File: src/rtl/core6502_pkg.sv
// Shared definitions for the Core6502 timing generator: T-state one-hot
// positions, debug encodings and the forced interrupt opcode.
package core6502_pkg;

    localparam int T0_IDX = 0;
    localparam int T1_IDX = 1;
    localparam int T2_IDX = 2;
    localparam int T3_IDX = 3;
    localparam int T4_IDX = 4;
    localparam int T5_IDX = 5;

    localparam logic [2:0] T0_ENC = 3'd0;
    localparam logic [2:0] T1_ENC = 3'd1;
    localparam logic [2:0] T2_ENC = 3'd2;
    localparam logic [2:0] T3_ENC = 3'd3;
    localparam logic [2:0] T4_ENC = 3'd4;
    localparam logic [2:0] T5_ENC = 3'd5;

    localparam logic [7:0] BRK_OPCODE = 8'h00;

    typedef enum logic [5:0] {
        ST_T0 = 6'b000001,
        ST_T1 = 6'b000010,
        ST_T2 = 6'b000100,
        ST_T3 = 6'b001000,
        ST_T4 = 6'b010000,
        ST_T5 = 6'b100000
    } t_state_e;

endpackage

File: src/rtl/t_sequencer_ir_latch.sv
// Instruction register: captures the opcode on the T1->T2 edge, substituting
// the forced BRK opcode when an interrupt is pending, and flags that injection.
module ir_latch
    import core6502_pkg::*;
#(
    parameter logic [7:0] IR_RESET = BRK_OPCODE
) (
    input  logic       clk,
    input  logic       rst_n,
    input  logic       rdy,
    input  logic       load,
    input  logic       int_pend,
    input  logic [7:0] db,
    output logic [7:0] ir,
    output logic [7:0] n_ir,
    output logic       ir01,
    output logic       int_taken
);

    logic [7:0] ir_reg;
    logic       int_taken_reg;

    // int_taken only updates on advancing cycles, so a stall stretches the pulse
    always_ff @(posedge clk or negedge rst_n) begin
        if (!rst_n) begin
            ir_reg        <= IR_RESET;
            int_taken_reg <= 1'b0;
        end else if (rdy) begin
            int_taken_reg <= load & int_pend;
            if (load) begin
                ir_reg <= int_pend ? IR_RESET : db;
            end
        end
    end

    assign ir        = ir_reg;
    assign n_ir      = ~ir_reg;
    assign ir01      = ir_reg[0] | ir_reg[1];
    assign int_taken = int_taken_reg;

endmodule

File: src/rtl/t_sequencer.sv
// T-state timing generator for the Core6502 decoder: one-hot T0..T5 machine,
// active-low strobes, SYNC, overrun detection and the instruction register.
module t_sequencer
    import core6502_pkg::*;
#(
    parameter logic [7:0] IR_RESET = BRK_OPCODE,
    parameter int          T_MAX    = 5
) (
    input  logic       PHI0,
    input  logic       n_RES,
    input  logic       RDY,
    input  logic [7:0] DB,
    input  logic       END_REQ,
    input  logic       INT_PEND,
    output logic       n_T0,
    output logic       n_T1X,
    output logic       n_T2,
    output logic       n_T3,
    output logic       n_T4,
    output logic       n_T5,
    output logic       SYNC,
    output logic [7:0] IR,
    output logic [7:0] n_IR,
    output logic       IR01,
    output logic       INT_TAKEN,
    output logic       SEQ_ERR,
    output logic [2:0] T_STATE
);

    t_state_e state_reg;
    logic     seq_err_reg;
    logic     at_max;

    assign at_max = state_reg[T_MAX];

    always_ff @(posedge PHI0 or negedge n_RES) begin
        if (!n_RES) begin
            state_reg   <= ST_T2;
            seq_err_reg <= 1'b0;
        end else if (RDY) begin
            case (state_reg)
                ST_T0: state_reg <= ST_T1;
                ST_T1: state_reg <= ST_T2;
                default: begin
                    // Execute states: the last cycle is either requested or forced at T_MAX
                    if (END_REQ || at_max) begin
                        state_reg <= ST_T0;
                        if (!END_REQ) begin
                            seq_err_reg <= 1'b1;
                        end
                    end else begin
                        state_reg <= t_state_e'({state_reg[4:0], 1'b0});
                    end
                end
            endcase
        end
    end

    ir_latch #(
        .IR_RESET(IR_RESET)
    ) u_ir_latch (
        .clk      (PHI0),
        .rst_n    (n_RES),
        .rdy      (RDY),
        .load     (state_reg[T1_IDX]),
        .int_pend (INT_PEND),
        .db       (DB),
        .ir       (IR),
        .n_ir     (n_IR),
        .ir01     (IR01),
        .int_taken(INT_TAKEN)
    );

    assign n_T0    = ~state_reg[T0_IDX];
    assign n_T1X   = ~state_reg[T1_IDX];
    assign n_T2    = ~state_reg[T2_IDX];
    assign n_T3    = ~state_reg[T3_IDX];
    assign n_T4    = ~state_reg[T4_IDX];
    assign n_T5    = ~state_reg[T5_IDX];
    assign SYNC    = state_reg[T1_IDX];
    assign SEQ_ERR = seq_err_reg;

    always_comb begin
        T_STATE = T0_ENC;
        case (state_reg)
            ST_T0:   T_STATE = T0_ENC;
            ST_T1:   T_STATE = T1_ENC;
            ST_T2:   T_STATE = T2_ENC;
            ST_T3:   T_STATE = T3_ENC;
            ST_T4:   T_STATE = T4_ENC;
            ST_T5:   T_STATE = T5_ENC;
            default: T_STATE = T0_ENC;
        endcase
    end

endmodule

File: config.mk
export PLATFORM = ihp-sg13g2
export DESIGN_NAME = t_sequencer
export DESIGN_NICKNAME = d
export VERILOG_FILES = /design/src/rtl/core6502_pkg.sv /design/src/rtl/t_sequencer_ir_latch.sv /design/src/rtl/t_sequencer.sv
export SDC_FILE = /design/constraint.sdc
export NUM_CORES = 1
export LEC_CHECK = 0
export BUFFER_PORTS_ARGS = -buffer_cell sg13g2_buf_2
export CAP_MARGIN = 40
export CELL_PAD_IN_SITES_DETAIL_PLACEMENT = 0
export CELL_PAD_IN_SITES_GLOBAL_PLACEMENT = 1
export CORE_MARGIN = 24
export CORE_UTILIZATION = 35
export CTS_CLUSTER_DIAMETER = 40
export DETAILED_ROUTE_END_ITERATION = 8
export PLACE_DENSITY_LB_ADDON = 0.1
export SYNTH_ARGS = -nofsm -noshare
export SYNTH_HDL_FRONTEND = slang
export SYNTH_HIERARCHICAL = 1
export SYNTH_SLANG_ARGS = --single-unit
File: constraint.sdc
create_clock -name PHI0 -period 1.05 [get_ports PHI0]
set_input_delay 0.105 -clock PHI0 [delete_from_list [all_inputs] [get_ports PHI0]]
set_output_delay 0.105 -clock PHI0 [all_outputs]
set_load 0.01 [all_outputs]
== Word level (Yosys, flattened, before mapping) ==
Index checks and enable logic that the tools add are counted.
Cells by class
  add/sub/neg operators: 0
  multipliers: 0
  div/mod/pow operators: 0
  $lt $le $gt $ge: 0
  equality and inequality tests: 6
  shift-type cells: 0
  muxes and demuxes: 4
  bitwise operators: 11
  reductions and logical operators: 4
Operator list (number)
  $pmux W3 S5: 1
  $pmux W6 S2: 1
  $mux W8: 1
  $not A1 Y1: 8
  $not A8 Y8: 1
  $eq A6 B1 Y1 const B: 1
  $eq A6 B2 Y1 const B: 1
  $eq A6 B3 Y1 const B: 1
  $eq A6 B4 Y1 const B: 1
  $eq A6 B5 Y1 const B: 1
  $eq A6 B6 Y1 const B: 1
  $mux W6: 1
  $reduce_and A4 Y1: 1
  $reduce_and A2 Y1: 1
  $reduce_or A2 Y1: 1
  $and A1 B1 Y1: 1
  $logic_or A1 B1 Y1: 1
  $or A1 B1 Y1: 1
Word-level totals
  register bits: 16
  bits in latches: 0
  bits in writable memories: 0
  bits in read-only memories: 0
  input bits: 13
  output and inout bits: 29
  logic and storage cells: 29
  memories: 0

== Longest topological paths before layout ==
  word-level depth: 4
  depth in mapped cells: 4
  gate-level depth less buffers: 3

== Cells and area by module ==
The synthesis kept the hierarchy.
By module, submodules not included
  ir_latch: times used 1, cells an instance 39, area each 765.7 sq um, seq. area each 440.9 sq um
  t_sequencer: times used 1, cells an instance 47, area each 751.2 sq um, seq. area each 342.9 sq um

== Worst setup path after synthesis ==
OpenSTA, ideal clock, no wires.
  kind: flip-flop to flip-flop
  start: register state_reg[1]
  end: register u_ir_latch.ir_reg[0], in the netlist u_ir_latch/ir[0]
  setup time: 0.122 ns
  arrival time: 0.637 ns
  required time: 0.928 ns
  slack: 0.291 ns
  stages on the path, launching flop included: 4
  path buffers: 1
  period minus slack after synthesis: 0.759 ns
  cell sequence: dfrbpq_1 -> and2_1 -> buf_8 -> mux2_1
Between the ends
  word-level cells in the longest chain between the ends: 1
Ends and longest elaborated chain
  start, declared: line t_sequencer.sv:30  | t_state_e state_reg;
  start signal, assigned: line t_sequencer.sv:52  | state_reg <= t_state_e'({state_reg[4:0], 1'b0});
  $reduce_and A2 Y1 (no source line)
  end signal, assigned: line t_sequencer_ir_latch.sv:31  | ir_reg <= int_pend ? IR_RESET : db;
  end, declared: line t_sequencer_ir_latch.sv:20  | logic [7:0] ir_reg;
Every way passes these cells.
A chain may end at the register's enable or synchronous reset.

== Worst setup path in the final report ==
  start: register state_reg[5]
  end: output T_STATE[0]
Between the ends
  word-level cells in the longest chain between the ends: 2
  elaborated cells between the ends (all ways): 6
  classes of those cells: eq/ne: 5; mux: 1
Ends and longest elaborated chain
  $eq A6 B6 Y1 (tied with other cells): line t_sequencer.sv:85  | case (state_reg)
  $pmux W3 S5 *: line t_sequencer.sv:85
  end, declared: line t_sequencer.sv:27  | output logic [2:0] T_STATE
Every way passes the cells marked *; elsewhere a longest branch is shown, timed or not.

==> results.sh <==
export IMPL_cts_made_buffers=5
export IMPL_start_util_pct=38.1
export IMPL_cp_required_ns=0.94
export IMPL_tap_cells=0
export IMPL_dr_pass1_iters=4
export IMPL_grt_max_degree=9
export IMPL_largest_reg_flops=8
export IMPL_grt_pass1_vias=716
export IMPL_worst_ir_drop_vdd_mv=4.80
export IMPL_fin_setup_tns_ns=0
export IMPL_cts_tree="built"
export IMPL_die_w_um=114
export IMPL_slew_headroom_pct=90.8
export IMPL_routed_wl_mm=3.48
export IMPL_leakagePower_nw=134
export IMPL_wl_metal4_um=8
export IMPL_antenna_left=0
export IMPL_rows=16
export IMPL_synth_comb_area_leader="simple AND/OR/NAND/NOR gates"
export IMPL_synthSimpleGateAreaFrac_pct=20.7
export IMPL_cts_root_buf="buf_2"
export IMPL_die_h_um=114
export IMPL_synthesis_area_um2=1520
export IMPL_io_buffers=41
export IMPL_status="complete, no violations"
export IMPL_grt_antenna_before_repair=0
export IMPL_drv_cap=0
export IMPL_hold_class="input port to flop"
export IMPL_avgRoutedWirePerCell_um=25.7
export IMPL_syn_to_final_growth_pct=27.4
export IMPL_cpPeakStageDelay_ns=0.24
export IMPL_worst_slew_pin_slew_ns=0.229
export IMPL_worstPathCellList="xor2_1 > o21ai_1 > nor3_1 > buf_2"
export IMPL_synth_mux_area_fraction_pct=10.8
export IMPL_synth_top_area_share_pct=51.7
export IMPL_grt_pass1_wl_mm=4.99
export IMPL_ctsLongestPathBuffers=2
export IMPL_fanout_violations=0
export IMPL_critPathArrivalTime_ns=0.86
export IMPL_clk_pin_slew_ns=0.04
export IMPL_startpoint_type="flop"
export IMPL_ys_ff_latch=16
export IMPL_grtUsageTotal_pct=3.77
export IMPL_grt_overflow_total=0
export IMPL_synth_avg_cell_area_um2=17.6
export IMPL_routed_top_layer="Metal4"
export IMPL_fmax_mhz=1030
export IMPL_h_tree_depth=2
export IMPL_fin_util_pct=48.6
export IMPL_setup_violations=0
export IMPL_synth_cell_types=20
export IMPL_wl_metal2_mm=1.98
export IMPL_gp_congestion=0.486
export IMPL_hold_buffers=0
export IMPL_synthCells=86
export IMPL_synthTopCellsByArea="dfrbpq_1 (52%), mux2_1 (11%), nor2b_1 (5.4%)"
export IMPL_critPathKind="flop to output pin"
export IMPL_synth_compound_area_share_pct=5.38
export IMPL_skew_ns=0.00571
export IMPL_min_period_ns=0.968
export IMPL_crit_fanout=8
export IMPL_slew_viol_final=0
export IMPL_num_io_pins=42
export IMPL_via_per_inst=5.17
export IMPL_core_um2=3980
export IMPL_drive_gt1_share_pct=39.3
export IMPL_drtIter0Drc=14
export IMPL_syn_nets=99
export IMPL_synth_area_leader_cell="dfrbpq_1"
export IMPL_n_antenna_cell=0
export IMPL_cp_end_kind="output pin"
export IMPL_vias=698
export IMPL_reg2reg_slack_ns=0.27
export IMPL_fin_crit_sh_pct=92.1
export IMPL_rsz0062_at_grt="no"
export IMPL_dp_hpwl_mm=2.90
export IMPL_drc=0
export IMPL_final_nets=150
export IMPL_slowest_stage="dfrbpq_2"
export IMPL_hold_viol=0
export IMPL_clock_sinks=16
export IMPL_pwr_density_cell_nw_per_um2=1190
export IMPL_dr_wl_metal3_mm=1.49
export IMPL_clock_latency_ns=0.18
export IMPL_synth_xor_area_share_pct=2.87
export IMPL_seq_area_frac_synth_pct=51.7
export IMPL_yosys_warnings=4
export IMPL_dieArea_um2=13000
stage by stage:
step / setup slack [ns] / hold slack [ns] / area (um2) / cells / power (mW)
finish: 0.0825 / 0.0970 / 1930 / 135 / 2.30
global route: 0.00479 / 0.0893 / 1930 / 135 / 2.46
CTS: 0.00694 / 0.0913 / 1930 / 135 / 2.34
detailed placement: 0.218 / 0.290 / 1880 / 130 / 2.13
global placement: 0.206 / 0.273 / 1880 / 130 / 2.11
floorplan: 0.291 / 0.186 / 1520 / 86 / 1.67
cells by family (layout without fill, tap and decap cells):
family,after synthesis,in the layout
compound gates,9,9
xor+xnor,3,3
buf+inv,17,66
flops,16,16
mux,9,9
simple gates,32,32
cell usage after synthesis (all sizes together):
master	count
xnor2	1
nand3	4
mux2	9
and2	1
inv	14
nand2b	3
o21ai	8
nor2b	9
nor2	1
nand2	3
nand3b	3
or2	1
xor2	2
buf	3
a21oi	1
dfrbpq	16
nor3	3
nor4	4
power by group:
| part | switching, mW | internal, mW |
|---|---|---|
| Sequential | 0.118 | 1.14 |
| Combinational | 0.396 | 0.431 |
| Clock | 0.119 | 0.0938 |
| Total | 0.633 | 1.67 |
worst max-delay path: cells and delay by family (launching register included):
family,cells,cell delay (ns)
xor+xnor,1,0.12
simple gates,1,0.13
flops,1,0.24
compound gates,1,0.08
buf+inv,1,0.12
per-layer routing:
layer	up-vias	global-route usage, %
Metal2	302	9.37
Metal1	394	-
Metal5	-	0
Metal3	2	6.09
Metal4	0	0
repair_timing:
item                                    in CTS  in global routing
endpoints found under the setup margin       0                  3
hold endpoints to repair                     0                  0
resized for setup                            0                  4
setup buffers                                0                  0
worst paths after layout:
check	from	endpoint	cells after the start
min in group asynchronous	n_RES	u_ir_latch/ir[4]	1
hold reg to reg	u_ir_latch/int_taken	u_ir_latch/int_taken	2
setup reg to reg	state_reg[4]	state_reg[1]	3
hold / removal	RDY	u_ir_latch/int_taken	2
max in group asynchronous	n_RES	state_reg[1]	2
setup / recovery	state_reg[5]	T_STATE[0]	4
area by class of cell:
| cell class | instances | area [um2] |
|---|---|---|
| Fill cell | 251 | 2040 |
| Inverter | 14 | 76.2 |
| Sequential cell | 16 | 789 |
| Timing Repair Buffer | 47 | 419 |
| Clock buffer | 5 | 45.4 |
| Multi-Input combinational cell | 53 | 602 |
placed cells by master, fill, tap and decap left out:
| cell type | instances |
|---|---|
| buf_2 | 48 |
| inv_1 | 14 |
| dfrbpq_1 | 13 |
| mux2_1 | 9 |
| nor2b_1 | 9 |
| o21ai_1 | 8 |
| nand3_1 | 4 |
| buf_1 | 4 |
| nand2_1 | 3 |
| nor3_1 | 3 |
| nor4_1 | 3 |
| nand3b_1 | 3 |
| nand2b_1 | 3 |
| dfrbpq_2 | 3 |
| xor2_1 | 2 |
| or2_2 | 1 |
| xnor2_1 | 1 |
| nor4_2 | 1 |
| nor2_1 | 1 |
| a21oi_1 | 1 |
| and2_1 | 1 |
(Power assumes the default switching activity.)
